This run uses the IHP SG13G2 PDK with a modified .lib file. The gates' delay, capacitance and power values were changed, so the results differ from those of the original IHP SG13G2. The other PDK files (.lef, .gds, wire RC) are unchanged.

<file path="src/rtl/memwb_pipe_buf.sv">
// MEM/WB stage buffer: DEPTH-entry circular FIFO, write-back mux, R0 write masking, forwarding tap, bubble counter.
// Latency: an entry captured on a falling CLK edge into an empty buffer is on out* right after that edge.
// Backpressure: in_ready = count < DEPTH from registered count only; when full, input is ignored even on a pop edge.
module memwb_pipe_buf #(
    parameter int DATA_W  = 32,
    parameter int REG_AW  = 5,
    parameter int DEPTH   = 2,
    parameter int CNT_W   = 16,
    parameter int MASK_R0 = 1
) (
    input  logic              CLK,
    input  logic              RSTn,
    input  logic              in_valid,
    output logic              in_ready,
    input  logic              flush,
    input  logic [DATA_W-1:0] MemRdata,
    input  logic [DATA_W-1:0] ALU_result,
    input  logic [REG_AW-1:0] Wreg_addr,
    input  logic              RegWrite,
    input  logic              MemToReg,
    input  logic              Branch,
    output logic              out_valid,
    input  logic              out_ready,
    output logic [DATA_W-1:0] outMemRdata,
    output logic [DATA_W-1:0] outALU_result,
    output logic [DATA_W-1:0] outWdata,
    output logic [REG_AW-1:0] outWreg_addr,
    output logic              outRegWrite,
    output logic              outMemToReg,
    output logic              outBranch,
    output logic              fwd_valid,
    output logic [REG_AW-1:0] fwd_addr,
    output logic [DATA_W-1:0] fwd_data,
    output logic [CNT_W-1:0]  bubble_cnt
);
    localparam int PTR_W  = (DEPTH > 1) ? $clog2(DEPTH) : 1;
    localparam int CNT_BW = $clog2(DEPTH + 1);
    localparam logic [CNT_BW-1:0] FULL_CNT = CNT_BW'(DEPTH);
    localparam logic [PTR_W-1:0]  LAST_PTR = PTR_W'(DEPTH - 1);

    typedef struct packed {
        logic [DATA_W-1:0] mem_rdata;
        logic [DATA_W-1:0] alu_result;
        logic [REG_AW-1:0] wreg_addr;
        logic              reg_write;
        logic              mem_to_reg;
        logic              branch;
    } entry_t;

    entry_t              entry_q [DEPTH];
    entry_t              cap_dat;
    entry_t              head_dat;
    logic [PTR_W-1:0]    rd_ptr_q;
    logic [PTR_W-1:0]    wr_ptr_q;
    logic [CNT_BW-1:0]   count_q;
    logic [CNT_W-1:0]    bubble_q;
    logic                push;
    logic                pop;
    logic                bubble;

    function automatic logic [PTR_W-1:0] ptr_inc(input logic [PTR_W-1:0] p);
        return (p == LAST_PTR) ? '0 : p + PTR_W'(1);
    endfunction

    assign in_ready  = (count_q != FULL_CNT);
    assign out_valid = (count_q != '0);
    assign push      = in_valid & in_ready & ~flush;
    assign pop       = out_valid & out_ready & ~flush;
    assign bubble    = out_ready & ~out_valid;

    // Writes to r0 are dropped at capture so neither write-back nor forwarding ever sees them.
    always_comb begin
        cap_dat            = '0;
        cap_dat.mem_rdata  = MemRdata;
        cap_dat.alu_result = ALU_result;
        cap_dat.wreg_addr  = Wreg_addr;
        cap_dat.reg_write  = RegWrite & ~((MASK_R0 != 0) && (Wreg_addr == '0));
        cap_dat.mem_to_reg = MemToReg;
        cap_dat.branch     = Branch;
    end

    always_ff @(negedge CLK or negedge RSTn) begin
        if (!RSTn) begin
            rd_ptr_q <= '0;
            wr_ptr_q <= '0;
            count_q  <= '0;
            for (int i = 0; i < DEPTH; i++) begin
                entry_q[i] <= '0;
            end
        end else if (flush) begin
            rd_ptr_q <= '0;
            wr_ptr_q <= '0;
            count_q  <= '0;
        end else begin
            if (push) begin
                entry_q[wr_ptr_q] <= cap_dat;
                wr_ptr_q          <= ptr_inc(wr_ptr_q);
            end
            if (pop) begin
                rd_ptr_q <= ptr_inc(rd_ptr_q);
            end
            case ({push, pop})
                2'b10:   count_q <= count_q + CNT_BW'(1);
                2'b01:   count_q <= count_q - CNT_BW'(1);
                default: count_q <= count_q;
            endcase
        end
    end

    always_ff @(negedge CLK or negedge RSTn) begin
        if (!RSTn) begin
            bubble_q <= '0;
        end else if (bubble && (bubble_q != '1)) begin
            bubble_q <= bubble_q + CNT_W'(1);
        end
    end

    // Empty buffer presents all-zero fields rather than stale storage.
    assign head_dat      = out_valid ? entry_q[rd_ptr_q] : '0;

    assign outMemRdata   = head_dat.mem_rdata;
    assign outALU_result = head_dat.alu_result;
    assign outWdata      = head_dat.mem_to_reg ? head_dat.mem_rdata : head_dat.alu_result;
    assign outWreg_addr  = head_dat.wreg_addr;
    assign outRegWrite   = head_dat.reg_write & out_valid;
    assign outMemToReg   = head_dat.mem_to_reg;
    assign outBranch     = head_dat.branch & out_valid;
    assign fwd_valid     = out_valid & outRegWrite;
    assign fwd_addr      = outWreg_addr;
    assign fwd_data      = outWdata;
    assign bubble_cnt    = bubble_q;

endmodule

</file>
<file path="config.mk">
export PLATFORM = ihp-sg13g2
export DESIGN_NAME = memwb_pipe_buf
export DESIGN_NICKNAME = d
export VERILOG_FILES = /design/src/rtl/memwb_pipe_buf.sv
export SDC_FILE = /design/constraint.sdc
export NUM_CORES = 1
export LEC_CHECK = 0
export ABC_AREA = 1
export BUFFER_PORTS_ARGS = -buffer_cell sg13g2_buf_1
export CORE_MARGIN = 25
export CORE_UTILIZATION = 58
export DETAILED_ROUTE_END_ITERATION = 10
export HOLD_SLACK_MARGIN = 0.03
export LIB_FILES = /design/modified/sg13g2_stdcell_typ_1p20V_25C.lib
export PLACE_DENSITY = 0.88
export RECOVER_POWER = 100
export SLEW_MARGIN = 20
export SYNTH_ARGS = -nofsm -noshare
export SYNTH_HDL_FRONTEND = slang
export SYNTH_SLANG_ARGS = --single-unit
</file>
<file path="constraint.sdc">
create_clock -name CLK -period 3 [get_ports CLK]
set_input_delay 0.3 -clock CLK [delete_from_list [all_inputs] [get_ports CLK]]
set_output_delay 0.3 -clock CLK [all_outputs]
set_load 0.1 [all_outputs]
</file>
<file path="ihp-sg13g2_excerpts/config.mk">
# From ihp-sg13g2/config.mk (excerpt)
# A value set with ?= is a default, which the design's own settings replace.
export DONT_USE_CELLS += \
sg13g2_lgcp_1 \
sg13g2_sighold \
sg13g2_slgcp_1 \
sg13g2_dfrbp_2
export CORE_MARGIN ?= 17.5
export PLACE_DENSITY ?= 0.65
export MIN_ROUTING_LAYER    ?= Metal2
export MAX_ROUTING_LAYER    ?= Metal5
</file>
<file path="ihp-sg13g2_excerpts/tech.lef">
# From ihp-sg13g2/lef/sg13g2_tech.lef (excerpt)
LAYER Metal2
  TYPE ROUTING ;
  DIRECTION VERTICAL ;
  PITCH 0.48 ;
  WIDTH 0.20 ;
END Metal2
LAYER Metal3
  TYPE ROUTING ;
  DIRECTION HORIZONTAL ;
  PITCH 0.42 ;
  WIDTH 0.20 ;
END Metal3
LAYER Metal4
  TYPE ROUTING ;
  DIRECTION VERTICAL ;
  PITCH 0.48 ;
  WIDTH 0.20 ;
END Metal4
LAYER Metal5
  TYPE ROUTING ;
  DIRECTION HORIZONTAL ;
  PITCH 0.42 ;
  WIDTH 0.20 ;
END Metal5
# From ihp-sg13g2/lef/sg13g2_stdcell.lef (excerpt)
SITE CoreSite
  CLASS CORE ;
  SIZE 0.48 BY 3.78 ;
END CoreSite
</file>
<file path="ihp-sg13g2_excerpts/setRC.tcl">
# From ihp-sg13g2/setRC.tcl (excerpt)
# kohm/um and pF/um, for estimates until the routed wires are extracted.
set_layer_rc -layer Metal2 -resistance 2.53519E-03 -capacitance 1.69121E-04
set_layer_rc -layer Metal3 -resistance 1.54329E-03 -capacitance 1.82832E-04
set_layer_rc -layer Metal4 -resistance 6.31424E-04 -capacitance 1.66454E-04
set_layer_rc -layer Metal5 -resistance 6.84051E-04 -capacitance 8.57431E-05
set_wire_rc -signal -resistance 2.07259E-03 -capacitance 1.73072E-04
set_wire_rc -clock -resistance 2.48603E-03 -capacitance 1.44812E-04
</file>
<file path="ihp-sg13g2_excerpts/modified/cells.lib">
/* modified .lib (not the original values) */
/* An excerpt, not the whole library; the values are the modified ones that the flow read. It holds,
   for a selection of cell families, the type with the most total area after synthesis (run 1). The
   tables are samples, cut to their first index points. Other cells, attributes and tables are
   omitted. */
/* /design/modified/sg13g2_stdcell_typ_1p20V_25C.lib (modified) */
library (sg13g2_stdcell_typ_1p20V_25C) {
  delay_model : table_lookup;
  capacitive_load_unit (1,pf);
  leakage_power_unit : "1pW";
  time_unit : "1ns";
  voltage_unit : "1V";
  nom_voltage : 1.2;
  power_lut_template (POWER_7x7ds1) {
    variable_1 : input_transition_time;
    variable_2 : total_output_net_capacitance;
  }
  lu_table_template (TIMING_DELAY_7x7ds1) {
    variable_1 : input_net_transition;
    variable_2 : total_output_net_capacitance;
  }
  power_lut_template (passive_POWER_7x1ds1) {
    variable_1 : input_transition_time;
  }
  cell (sg13g2_a21oi_1) {
    area : 9.072;
    cell_leakage_power : 46.9356;
    pin (Y) {
      direction : "output";
      function : "!((A1*A2)+B1)";
      timing () {
        related_pin : "A1";
        timing_sense : negative_unate;
        timing_type : combinational;
        cell_rise (TIMING_DELAY_7x7ds1) {
          index_1 ("0.0186, 0.0966");
          index_2 ("0.001, 0.0234");
          values ( \
            "0.0361209, 0.137601", \
            "0.0559388, 0.162595" \
          );
        }
      }
    }
    pin (A1) {
      direction : "input";
      capacitance : 0.00310434;
      rise_capacitance : 0.0030755;
      fall_capacitance : 0.00313318;
    }
    pin (A2) {
      direction : "input";
      capacitance : 0.00314097;
      rise_capacitance : 0.00318869;
      fall_capacitance : 0.00309325;
    }
    pin (B1) {
      direction : "input";
      capacitance : 0.00296464;
      rise_capacitance : 0.00303726;
      fall_capacitance : 0.00289202;
    }
  }
  cell (sg13g2_buf_1) {
    area : 7.2576;
    cell_leakage_power : 49.6426;
    pin (X) {
      direction : "output";
      function : "A";
      timing () {
        related_pin : "A";
        timing_sense : positive_unate;
        timing_type : combinational;
        cell_rise (TIMING_DELAY_7x7ds1) {
          index_1 ("0.0186, 0.0966");
          index_2 ("0.001, 0.0234");
          values ( \
            "0.0382697, 0.0887925", \
            "0.0638902, 0.114906" \
          );
        }
      }
    }
    pin (A) {
      direction : "input";
      capacitance : 0.00287451;
      rise_capacitance : 0.00291177;
      fall_capacitance : 0.00283724;
    }
  }
  cell (sg13g2_dfrbpq_1) {
    area : 48.9888;
    cell_leakage_power : 342.046;
    pin (Q) {
      direction : "output";
      function : "IQ";
      timing () {
        related_pin : "CLK";
        timing_sense : non_unate;
        timing_type : rising_edge;
        cell_rise (TIMING_DELAY_7x7ds1) {
          index_1 ("0.0186, 0.0966");
          index_2 ("0.001, 0.0234");
          values ( \
            "0.115671, 0.163951", \
            "0.143473, 0.192179" \
          );
        }
      }
    }
    pin (CLK) {
      direction : "input";
      capacitance : 0.00332362;
      rise_capacitance : 0.00356322;
      fall_capacitance : 0.00304408;
      internal_power () {
        rise_power (passive_POWER_7x1ds1) {
          index_1 ("0.0186, 0.0966, 0.174");
          values ( \
            "0.0082851, 0.00799537, 0.00801517" \
          );
        }
      }
    }
    pin (D) {
      direction : "input";
      capacitance : 0.00170354;
      rise_capacitance : 0.00169144;
      fall_capacitance : 0.00171566;
    }
    pin (RESET_B) {
      direction : "input";
      capacitance : 0.00610399;
      rise_capacitance : 0.00611591;
      fall_capacitance : 0.00609406;
    }
    ff (IQ,IQN) {
      clear : "RESET_B'";
      clocked_on : "CLK";
      next_state : "D";
    }
  }
  cell (sg13g2_inv_1) {
    area : 5.4432;
    cell_leakage_power : 34.6518;
    pin (Y) {
      direction : "output";
      function : "!(A)";
      timing () {
        related_pin : "A";
        timing_sense : negative_unate;
        timing_type : combinational;
        cell_rise (TIMING_DELAY_7x7ds1) {
          index_1 ("0.0186, 0.0966");
          index_2 ("0.001, 0.0234");
          values ( \
            "0.0180969, 0.0747093", \
            "0.0350534, 0.112094" \
          );
        }
      }
    }
    pin (A) {
      direction : "input";
      capacitance : 0.00329757;
      rise_capacitance : 0.00335708;
      fall_capacitance : 0.00323807;
    }
  }
  cell (sg13g2_mux2_1) {
    area : 18.144;
    cell_leakage_power : 135.486;
    pin (X) {
      direction : "output";
      function : "(!S*A0)+(S*A1)";
      timing () {
        related_pin : "A0";
        timing_sense : positive_unate;
        timing_type : combinational;
        cell_rise (TIMING_DELAY_7x7ds1) {
          index_1 ("0.0186, 0.0966, 0.174");
          index_2 ("0.001, 0.0234");
          values ( \
            "0.0598771, 0.1134", \
            "0.0867929, 0.140568", \
            "0.105109, 0.159561" \
          );
        }
      }
    }
    pin (A0) {
      direction : "input";
      capacitance : 0.0040596;
      rise_capacitance : 0.00412159;
      fall_capacitance : 0.0039976;
    }
    pin (A1) {
      direction : "input";
      capacitance : 0.00421153;
      rise_capacitance : 0.00427327;
      fall_capacitance : 0.00414979;
    }
    pin (S) {
      direction : "input";
      capacitance : 0.00737345;
      rise_capacitance : 0.00744102;
      fall_capacitance : 0.00730588;
    }
  }
  cell (sg13g2_nand2_1) {
    area : 7.2576;
    cell_leakage_power : 28.436;
    pin (Y) {
      direction : "output";
      function : "!(A*B)";
      timing () {
        related_pin : "A";
        timing_sense : negative_unate;
        timing_type : combinational;
        cell_rise (TIMING_DELAY_7x7ds1) {
          index_1 ("0.0186, 0.0966, 0.174");
          index_2 ("0.001, 0.0234");
          values ( \
            "0.0190831, 0.0729627", \
            "0.0367127, 0.108791", \
            "0.0455106, 0.137179" \
          );
        }
      }
      internal_power () {
        related_pin : "B";
        rise_power (POWER_7x7ds1) {
          index_1 ("0.0186, 0.0966, 0.174");
          index_2 ("0.001, 0.0234");
          values ( \
            "0.00197569, 0.00212513", \
            "0.00182118, 0.00198725", \
            "0.00193902, 0.00192479" \
          );
        }
      }
    }
    pin (A) {
      direction : "input";
      capacitance : 0.00375171;
      rise_capacitance : 0.00380593;
      fall_capacitance : 0.00369749;
    }
    pin (B) {
      direction : "input";
      capacitance : 0.00387156;
      rise_capacitance : 0.00402484;
      fall_capacitance : 0.00371826;
    }
  }
  cell (sg13g2_nor2b_2) {
    area : 12.7008;
    cell_leakage_power : 142.37;
    pin (Y) {
      direction : "output";
      function : "!(A+!B_N)";
      timing () {
        related_pin : "A";
        timing_sense : negative_unate;
        timing_type : combinational;
        cell_rise (TIMING_DELAY_7x7ds1) {
          index_1 ("0.0186, 0.0966");
          index_2 ("0.001, 0.0468, 0.078");
          values ( \
            "0.0316436, 0.171926, 0.264805", \
            "0.0528445, 0.20831, 0.301334" \
          );
        }
      }
    }
    pin (A) {
      direction : "input";
      capacitance : 0.00663583;
      rise_capacitance : 0.00681874;
      fall_capacitance : 0.00645294;
    }
    pin (B_N) {
      direction : "input";
      capacitance : 0.00313615;
      rise_capacitance : 0.00318827;
      fall_capacitance : 0.00308403;
    }
  }
  cell (sg13g2_o21ai_1) {
    area : 9.072;
    cell_leakage_power : 56.988;
    pin (Y) {
      direction : "output";
      function : "!((A1+A2)*B1)";
      timing () {
        related_pin : "A1";
        timing_sense : negative_unate;
        timing_type : combinational;
        cell_rise (TIMING_DELAY_7x7ds1) {
          index_1 ("0.0186, 0.0966");
          index_2 ("0.001, 0.0234, 0.039");
          values ( \
            "0.0581521, 0.194555, 0.287956", \
            "0.082953, 0.222748, 0.316395" \
          );
        }
      }
      internal_power () {
        related_pin : "B1";
        rise_power (POWER_7x7ds1) {
          index_1 ("0.0186, 0.0966");
          index_2 ("0.001, 0.0234");
          values ( \
            "0.00177792, 0.00231708", \
            "0.00161691, 0.00206929" \
          );
        }
      }
    }
    pin (A1) {
      direction : "input";
      capacitance : 0.00364127;
      rise_capacitance : 0.00374131;
      fall_capacitance : 0.00354123;
    }
    pin (A2) {
      direction : "input";
      capacitance : 0.00360785;
      rise_capacitance : 0.00380974;
      fall_capacitance : 0.00340595;
    }
    pin (B1) {
      direction : "input";
      capacitance : 0.0034664;
      rise_capacitance : 0.00356359;
      fall_capacitance : 0.00336921;
    }
  }
  cell (sg13g2_xnor2_1) {
    area : 14.5152;
    cell_leakage_power : 81.8021;
    pin (Y) {
      direction : "output";
      function : "!(A^B)";
      timing () {
        related_pin : "A";
        timing_sense : non_unate;
        timing_type : combinational;
        cell_rise (TIMING_DELAY_7x7ds1) {
          index_1 ("0.0186, 0.0966, 0.174");
          index_2 ("0.001, 0.0234, 0.039");
          values ( \
            "0.0462367, 0.158453, 0.234895", \
            "0.0696471, 0.185796, 0.262547", \
            "0.0841901, 0.209412, 0.286827" \
          );
        }
      }
    }
    pin (A) {
      direction : "input";
      capacitance : 0.00798294;
      rise_capacitance : 0.00803007;
      fall_capacitance : 0.00793581;
    }
    pin (B) {
      direction : "input";
      capacitance : 0.0072254;
      rise_capacitance : 0.00725565;
      fall_capacitance : 0.00719515;
    }
  }
}
</file>
(results with the modified .lib)
# Cells and area after synthesis (run 1), for the excerpt's cell types
# cell_type count total_area_um2
set synth_cell_usage {}
lappend synth_cell_usage {dfrbpq_1 164 8034.2}
lappend synth_cell_usage {nand2_1 235 1705.5}
lappend synth_cell_usage {o21ai_1 187 1696.5}
lappend synth_cell_usage {buf_1 99 718.5}
lappend synth_cell_usage {a21oi_1 77 698.5}
lappend synth_cell_usage {inv_1 125 680.4}
lappend synth_cell_usage {mux2_1 32 580.6}
lappend synth_cell_usage {xnor2_1 6 87.1}
lappend synth_cell_usage {nor2b_2 5 63.5}
lappend synth_cell_usage {{types not in the excerpt (10)} 61 638.7}
lappend synth_cell_usage {total 991 14903.5}

(results with the modified .lib)
==> results of run 1 <==
[power groups by stage]
stage                     combinational [mW]  clock [mW]  sequential, mW
after floorplan                         3.43       0.281            3.24
after global routing                    5.67        3.70            3.29
after global placement                  5.05       0.281            3.19
after detailed placement                5.16       0.281            3.22
after CTS                               5.31        3.44            3.23
final                                   5.49        3.53            3.26
[cells in the mapped netlist, types with 3 or more instances]
master / instances
nand3_1: 20
inv_1: 125
o21ai_1: 187
buf_1: 99
a21oi_1: 77
nor2b_1: 3
nand4_1: 5
nand2_2: 13
xor2_1: 6
nor2_1: 8
mux2_1: 32
xnor2_1: 6
nand2_1: 235
buf_4: 3
nor2b_2: 5
dfrbpq_1: 164
[through the flow]
stage	power [mW]	hold slack [ns]	util (%)	setup TNS (ns)
finish	12.3	0.222	88.6	-0.0115
global route	12.7	0.234	88.6	-1.42
CTS	12.0	0.223	87.4	0
detailed placement	8.66	0.217	77.2	0
global placement	8.52	0.214	77.2	0
floorplan	6.95	0.207	-	-0.689
[worst min-delay path, delay by kind of cell, from the launching register on]
kind | cells | cell delay, ns
flops | 1 | 0.13
simple gates | 1 | 0.03
compound gates | 1 | 0.03
[cell families (layout without fill, tap and decap cells)]
kind of cell	Yosys count	count (layout)
DFF	164	164
xor gates and xnor gates	12	12
AOI/OAI and AO/OA	265	265
muxes	32	32
buffers and inverters	228	739
and+or+nand+nor	290	290
[worst paths after layout]
path / to / slack [ns] / cells past startpoint
worst max register to register: bubble_cnt[12] / 0.40 / 11
worst min register to register: entry_q[33] / 0.22 / 2
worst max-delay path: outWdata[1] / -0.005 / 7
worst min-delay path: entry_q[33] / 0.22 / 2
min in group asynchronous: entry_q[104] / 1.66 / 1
max in group asynchronous: bubble_cnt[5] / 0.58 / 4
[metal layers]
layer   up-vias  global-route usage (%)
Metal4       31                    1.99
Metal1     4306                       -
Metal2     4495                    36.6
Metal5        -                  0.0156
Metal3      835                    17.7
[registers in the layout (all words and copies together), names as in the netlist]
name and flops:
rd_ptr_q 1, wr_ptr_q 1, entry_q 144, count_q 2, bubble_cnt 16
[timing repair]
action                     in CTS  in global routing
setup buffers                   3                 27
pin swaps                       2                 10
setup endpoints to repair     104                 77
resized for setup              44                 31
[cell type report]
class | instances | area, sq um | area share, %
Multi-Input combinational cell | 599 | 5830 | 25.9
Clock inverter | 168 | 914 | 4.07
Timing Repair Buffer | 398 | 5520 | 24.6
Sequential cell | 164 | 8040 | 35.7
Clock buffer | 49 | 1500 | 6.69
Inverter | 124 | 682 | 3.03
==> impl_results.md, run 1 <==
- Post-DRT Antenna Nets: 0
- Largest net degree at the start of global routing: 17
- Synth-to-layout area growth: 50.9%
- CTS tree: built
- Setup ws final: -0.00498 ns
- Simple-gate share of the synthesized area: 15.0%
- Cell accounting for the most synthesized area: dfrbpq_1
- Post-Syn Instances: 991
- Design area: 0.0225 sq mm
- Total vias in the final route: 9667
- Max layer used: Metal5
- GRT overflow: 0
- Yosys cell types: 19
- Clock skew: 0.0361 ns
- Final setup viols: 4
- Initial DRC count: 1067
- Vias in the first global route: 8762
- Crit Path Class: flip-flop to output port
- Die width: 210 um
- Most frequent cells in the layout: inv_1, nand2_1, buf_1, o21ai_1, buf_8
- Synth top area cells: dfrbpq_1, nand2_1, o21ai_1, buf_1, a21oi_1
- Buf+Inv Stages, Crit Path: 3
- Port bufs: 236
- Pins over their fanout limit: 1
- CORE AREA: 0.0254 sq mm
- # Max-Cap Violations: 0
- Synth warn: 1
- Clock buffer count from CTS: 49
- Post-synthesis share of cell area spent on xor and xnor gates: 1.17%
- Post-synth top area share: 53.9%
- Die H: 210 um
- Clock sink total: 164
- Commonest non-fill, non-tap cell in the layout: inv_1
- P_sw: 5.16 mW
- Wire length per cell: 33.0 um
- Compound-Gate Fraction of Synth Area: 16.2%
- Crit path DAT: 2.70 ns
- Top delay family on crit path: buffers and inverters
- Hold buffers post-CTS: 0
- Finished Layout Cells: 1502
- Antenna Cells: 0
- Top_reg_cell synth: dfrbpq_1
- Tap cell count: 0
- Worst slack at placement: 0.168 ns
- DP HPWL: 30700 um
- Syn_nets: 1068
- Violated checks: max-fanout violations, negative setup slack
- Metal3 wire length: 18300 um
- Switch share: 42.1%
- Gate power share: 44.7%
- Total GRT Usage: 13.5%
- Mapped cell area: 0.0149 sq mm
- Num ports: 237
- Layout Nets: 1577
- First-pass GRT wire length: 67800 um
- PwrDens: 546 mW/mm^2
- Sequential Power Share: 26.5%
- Lkg Pwr: 253 nW
- CTS root buf: buf_8
- CTS max path bufs: 3
- Initial antenna violation count: 0
- Routed wl Metal4: 6440 um
- Fill cell count: 674
- Maximum VDD drop: 6.70 mV
- Full die area: 0.0442 sq mm
- RSZ-0062 raised after global routing: yes
- Placed Area: 0.0196 sq mm
- Sequential-to-total area share from yosys stat: 53.9%
- Placed cells: 1256
- CP max stage cell: dfrbpq_2
- Clock share of power: 28.8%
- Total Wirelength: 49600 um
- Metal2 wire length: 24700 um
- FP Rows: 42
- DR DRC count: 0
- Hold Fails Final Rpt: 0
- First-pass DRT Iterations: 5
- Gpl congestion: 0.566
- Internal power: 7.11 mW
- Register clock-pin slew on the reported worst setup and hold paths: 0.05 ns
- Mux contribution to synthesized area: 3.90%
- H-tree depth: 5
- Crit-path cells: nor2_2 -> inv_4 -> buf_2 -> o21ai_1 -> a21oi_2 -> mux2_2 -> buf_8
- Worst skew pair latency: 0.35 ns
- Worst reg2reg startpoint: bubble_cnt[0]
- Crit end category: output port
- Min-delay src: entry_q[33]
- Min-Delay Path Class: flip-flop to flip-flop
- Critical Path Start Type: flip-flop
- Via-per-instance ratio: 6.44
- Crit-path max FO: 6
- Status: complete, but fails checks
- Syn_area_per_cell: 15.0 sq um
- Slew @ Worst Pin: 0.399 ns
- Synthesized flop and latch total: 164
- Worst Setup SP: count_q[0]
- Proportion of layout cells with a drive suffix above 1: 23.6%
- WP data required: 2.70 ns
- Largest family of logic cells by synthesized area: compound AO/OA/AOI/OAI gates
- Slew Limit Fails: 0
- Initial Utilization: 58.7%
- CP max stage delay: 0.16 ns
- Rel. slew slack: 84.1%
Note: power is estimated with default switching activity, not from simulation.
==> run 2: changes to the inputs <==
Settings changed: ABC_AREA 1 to unset, CORE_UTILIZATION 58 to 40, CTS_BUF_LIST set to sg13g2_buf_4, PLACE_DENSITY 0.88 to unset.
(results with the modified .lib)
==> run 2 against run 1 <==
  * The flow finishes with violations (max-fanout violations)
  * Critical path type unchanged
  * Final cell count fell by 19%
  * Power fell by 38%
  * Cell area fell by 9.3%
  * Register-to-register slack improved by 1.3 ns
  * Synthesized cell count fell by 26%
  * Die area rose by 32%
  * Synthesized area fell by 1.8%
  * First-iteration DRC count fell by 76%
  * Clock power fell by 47%
  * Non-clock buffer count fell by 44
  * Worst setup slack improved by 0.075 ns
==> impl_results.md, run 2 <==
- Mapped cell area: 0.0146 sq mm
- Largest net degree at the start of global routing: 17
- Sequential Power Share: 40.1%
- Crit-path max FO: 7
- Initial antenna violation count: 0
- Hold_ws: 0.220 ns
- Top_reg_cell synth: dfrbpq_1
- Syn_nets: 814
- DR DRC count: 0
- Reg with most FFs: entry_q
- WP data required: 2.70 ns
- Register clock-pin slew on the reported worst setup and hold paths: 0.03 ns
- P_sw: 2.90 mW
- Clock sink total: 164
- Worst setup path end: fwd_data[6]
- Cell accounting for the most synthesized area: dfrbpq_1
- Clock share of power: 24.7%
- Total vias in the final route: 6522
- First-pass GRT wire length: 52700 um
- CP max stage cell: dfrbpq_2
- Critical Path Start Type: flip-flop
- Gate power share: 35.3%
- Worst reg2reg path endpoint: entry_q[110]
- Initial DRC count: 251
- Hold buffers post-CTS: 0
- Initial Utilization: 40.6%
- Syn_area_per_cell: 19.9 sq um
- Status: complete, but fails checks
- PwrDens: 373 mW/mm^2
- Worst Setup SP: rd_ptr_q
- Synth warn: 1
- DP HPWL: 27400 um
- FP Rows: 50
- CTS max path bufs: 3
- # Max-Cap Violations: 0
- Lkg Pwr: 774 nW
- Tap cell count: 0
- Port bufs: 236
- Synth top area cells: dfrbpq_1, mux2_1, a21oi_1, nand2b_1, nand2_1
- Hold Fails Final Rpt: 0
- Top-count cell post-synth: mux2_1
- Clock buffer count from CTS: 49
- Full die area: 0.0582 sq mm
- Post-DRT Antenna Nets: 0
- Worst slack at placement: 0.178 ns
- Crit end category: output port
- Max reg flops: 144
- CTS root buf: buf_4
- Yosys cell types: 28
- Pins over their fanout limit: 1
- Finished Layout Cells: 1222
- Final setup viols: 0
- Commonest cells post-synth: mux2_1, dfrbpq_1, a21oi_1, nand2_1, nand2b_1
- GRT overflow: 0
- Switch share: 38.2%
- Die width: 241 um
- Fin util: 56.6%
- Min-Delay Path Class: flip-flop to flip-flop
- CORE AREA: 0.0360 sq mm
- R2r setup slk: 1.71 ns
- Gpl congestion: 0.573
- CTS tree: built
- Setup ws final: 0.0704 ns
- Layout Nets: 1297
- Slew Limit Fails: 0
- Rel. slew slack: 83.0%
- Internal power: 4.70 mW
- RSZ-0062 raised after global routing: yes
- Crit path DAT: 2.63 ns
- Most frequent cells in the layout: buf_1, inv_1, dfrbpq_1, mux2_1, buf_8
- Worst reg2reg startpoint: count_q[0]
- Maximum VDD drop: 3.94 mV
- Vias in the first global route: 7090
- Antenna Cells: 0
- Commonest non-fill, non-tap cell in the layout: buf_1
- Clock skew: 0.0150 ns
- Post-synth top area share: 54.9%
- Total Wirelength: 35100 um
- Die H: 241 um
- Total GRT Usage: 7.94%
- Num ports: 237
- FF-to-FF path depth: 6
- Slew @ Worst Pin: 0.426 ns
- Crit Path Class: flip-flop to output port
- Placed cells: 1005
- Via-per-instance ratio: 5.34
- Worst skew pair latency: 0.29 ns
- Synth-to-layout area growth: 39.3%
- CP max stage delay: 0.18 ns
- Post-Syn Instances: 737
- Violated checks: max-fanout violations
- Synthesized flop and latch total: 164
- Sequential-to-total area share from yosys stat: 54.9%
- Wire length per cell: 28.7 um
- Crit-path cells: mux2_1 -> nand2_1 -> buf_4 -> buf_2 -> mux2_2 -> buf_8
- H-tree depth: 5
- Proportion of layout cells with a drive suffix above 1: 26.8%
- First-pass DRT Iterations: 4
run 2: changes by cell type in the layout (fill, tap and decap cells not counted), moves of 6 or more:
cell / before / now
nand2b_1: 1 / 73
nand2_2: 11 / 0
buf_4: 20 / 87
buf_16: 16 / 0
mux2_1: 0 / 148
nand3_1: 20 / 10
a21oi_1: 7 / 13
buf_8: 184 / 88
inv_1: 290 / 178
buf_1: 213 / 182
nand2_1: 237 / 83
buf_2: 14 / 46
o21ai_1: 187 / 7
run 2: stage by stage:
stage / area, sq um / setup TNS [ns] / total power, mW
after global routing: 20400 / -0.174 / 7.98
after detailed placement: 18700 / 0 / 6.02
after floorplan: 15600 / -0.0338 / 5.23
after CTS: 20400 / 0 / 7.62
final: 20400 / 0 / 7.60
after global placement: 18700 / 0 / 5.98
run 2: how the worst min path moves through the flow:
stage	slack (ns)	end	cells past startpoint	startpoint
floorplan	0.20	entry_q[2]	2	entry_q[2]
CTS	0.22	entry_q[2]	2	entry_q[2]
global placement	0.21	entry_q[2]	2	entry_q[2]
finish	0.22	entry_q[2]	2	entry_q[2]
detailed placement	0.22	entry_q[2]	2	entry_q[2]
global route	0.23	entry_q[2]	2	entry_q[2]
run 2: power groups by stage:
stage	combinational, mW	sequential [mW]	clock [mW]
floorplan	1.84	3.11	0.281
global placement	2.65	3.05	0.281
detailed placement	2.67	3.06	0.281
CTS	2.69	3.05	1.88
global route	2.79	3.09	2.10
finish	2.68	3.05	1.87
run 2: cell families after synthesis:
family          share of synthesized area (%)
simple gates                             11.7
mux                                      22.3
flops                                    54.9
buf+inv                                  4.99
compound gates                           5.66
xor+xnor                                0.496
run 2: cell type report:
cell class | instances | area (sq um)
inverters | 11 | 61.7
multi-input cells | 476 | 6310
repair buffers | 354 | 4370
clock inverters | 168 | 914
flip-flops and latches | 164 | 8040
fillers | 1955 | 15600
clock buffers | 49 | 711
run 2: what timing repair did:
action	CTS	global route
setup endpoints to repair	63	65
setup buffers	0	1
resized for setup	10	21
run 2: layer usage:
metal / GRT usage, % / vias up / routed length (um)
Metal5: 0 / - / 0
Metal4: 0 / 0 / 351
Metal3: 12.5 / 53 / 15000
Metal2: 20.0 / 2892 / 19700
Metal1: - / 3577 / -
run 2: worst max-delay path, delay by kind of cell, from the launching register on:
| family | cells | cell delay, ns |
|---|---|---|
| DFF | 1 | 0.18 |
| buffers and inverters | 3 | 0.32 |
| and+or+nand+nor | 1 | 0.05 |
| muxes | 2 | 0.30 |
==> run 3: changes to the inputs <==
Settings changed: CORE_UTILIZATION 40 to 50, PLACE_DENSITY set to 0.77.
(results with the modified .lib)
==> run 3 against run 2 <==
  * The run still ends with max-fanout violations unresolved
  * Global-route usage is 1.3 points higher
  * Clock power is 3% higher
  * Wire length is 1.4% lower
  * Cell area is 0.20% lower
  * Clock skew is 0.0012 ns higher
  * Combinational power hardly changed
  * Core utilization is 15 points higher
  * Register-to-register slack hardly changed
  * Hold slack better by 0.0028 ns
  * Die area is 16% lower
  * Final cell count is 0.33% lower
  * Critical path type unchanged
  * Critical endpoint is now fwd_data[5]
  * Largest cell class unchanged
==> impl_results.md, run 3 (synthesis results as in run 2) <==
- # Max-Cap Violations: 0
- Commonest non-fill, non-tap cell in the layout: buf_1
- Total GRT Usage: 9.25%
- Crit end category: output port
- Metal2 usage: 24.2%
- CP dominant cell by count: buf_2
- P_sw: 2.96 mW
- Worst reg2reg startpoint: count_q[0]
- Lkg Pwr: 435 nW
- FF-to-FF path depth: 7
- Crit-path max FO: 8
- Die width: 221 um
- Clock skew: 0.0163 ns
- Worst Setup SP: rd_ptr_q
- Slew @ Worst Pin: 0.417 ns
- Status: complete, but fails checks
- Reg with most FFs: entry_q
- CTS tree: built
- Gpl congestion: 0.570
- CP max stage cell: dfrbpq_2
- Via-per-instance ratio: 5.46
- First-pass DRT Iterations: 5
- Tap cell count: 0
- Maximum VDD drop: 3.31 mV
- Slew Limit Fails: 0
- FP Rows: 44
- Crit-path cells: buf_4 -> buf_2 -> buf_2 -> nand2b_1 -> a21oi_2 -> mux2_2 -> buf_8
- First-pass GRT wire length: 51400 um
- Violated checks: max-fanout violations
- DR DRC count: 0
- Register clock-pin slew on the reported worst setup and hold paths: 0.02 ns
- Crit Path Class: flip-flop to output port
- DP HPWL: 26300 um
- Post-DRT Antenna Nets: 0
- Setup ws final: 0.0901 ns
- Gate power share: 34.9%
- Setup TNS: 0 ns
- Finished Layout Cells: 1218
- Min-Delay Path Class: flip-flop to flip-flop
- Metal2 wire length: 20000 um
- CP max stage delay: 0.17 ns
- Fin util: 71.8%
- CORE AREA: 0.0283 sq mm
- Metal3 wire length: 14200 um
- Worst setup path end: fwd_data[5]
- Placed Area: 0.0187 sq mm
- H-tree depth: 5
- Hold Fails Final Rpt: 0
- Die H: 221 um
- Worst slack at placement: 0.165 ns
- Most frequent cells in the layout: buf_1, inv_1, dfrbpq_1, mux2_1, buf_4
- Layout Nets: 1293
- Routed wl Metal4: 414 um
- Antenna Cells: 0
- GR peak layer: Metal2
- Initial antenna violation count: 0
- Proportion of layout cells with a drive suffix above 1: 26.6%
- Grt Metal3 use: 14.0%
- GRT overflow: 0
- Switch share: 38.7%
- Metal4 Usage GRT: 0%
- Critical Path Start Type: flip-flop
- Crit path DAT: 2.61 ns
- Initial Utilization: 51.7%
- Wire length per cell: 28.4 um
- Port bufs: 236
- Total Wirelength: 34600 um
- R2r setup slk: 1.70 ns
- Max reg flops: 144
- CTS root buf: buf_4
- Vias in the first global route: 7002
- Clock share of power: 25.1%
- Final setup viols: 0
- Internal power: 4.69 mW
- Total vias in the final route: 6652
- Design area: 0.0204 sq mm
- RSZ-0062 raised after global routing: yes
- CTS max path bufs: 3
- Clock buffer count from CTS: 49
- Synth-to-layout area growth: 39.0%
- WP data required: 2.70 ns
- Pins over their fanout limit: 1
- Pwr Total: 7.65 mW
- Num ports: 237
- Full die area: 0.0489 sq mm
- Placed cells: 999
- Largest net degree at the start of global routing: 17
- Sequential Power Share: 39.9%
- Hold buffers post-CTS: 0
- Worst reg2reg path endpoint: entry_q[122]
- Rel. slew slack: 83.4%
- Initial DRC count: 249
- Clock sink total: 164
- Hold_ws: 0.223 ns
- PwrDens: 376 mW/mm^2
- Worst skew pair latency: 0.29 ns
==> run 3: area by class of cell <==
type | instances | area [sq um]
sequential | 164 | 8040
fill | 1251 | 7990
multi-input combinational | 476 | 6310
timing repair buffer | 350 | 4320
clock inverter | 168 | 914
clock buffer | 49 | 711
inverter | 11 | 61.7
==> run 3: per-layer routing <==
metal   share of wire (%)  vias to the layer above
Metal4                1.2                        0
Metal1                  -                     3581
Metal5                  0                        -
Metal2                 58                     2975
Metal3                 41                       96
==> run 3: how the worst min path moves through the flow <==
stage / cells after the start / start / end
2_1_floorplan: 2 / entry_q[2] / entry_q[2]
3_3_place_gp: 2 / entry_q[2] / entry_q[2]
3_5_place_dp: 2 / entry_q[2] / entry_q[2]
4_1_cts: 2 / entry_q[2] / entry_q[2]
5_1_grt: 2 / entry_q[2] / entry_q[2]
6_report: 2 / entry_q[2] / entry_q[2]
==> run 3: power groups by stage <==
stage / clock, mW / sequential [mW] / combinational, mW
floorplan: 0.281 / 3.11 / 1.84
global placement: 0.281 / 3.05 / 2.64
detailed placement: 0.281 / 3.07 / 2.67
CTS: 1.91 / 3.06 / 2.69
global route: 2.11 / 3.10 / 2.78
finish: 1.92 / 3.06 / 2.67
==> run 3: worst max-delay path: cells and delay by family (launching register included) <==
| kind | cells | cell delay (ns) |
|---|---|---|
| simple gates | 1 | 0.07 |
| mux | 1 | 0.14 |
| compound gates | 1 | 0.06 |
| flops | 1 | 0.17 |
| buf+inv | 4 | 0.39 |
==> run 3: timing repair <==
| item | 4_1_cts | 5_1_grt |
|---|---|---|
| gates cloned | 0 | 0 |
| endpoints found under the setup margin | 84 | 68 |
| setup buffers | 0 | 3 |
| resized for setup | 13 | 23 |
| pin swaps | 0 | 1 |
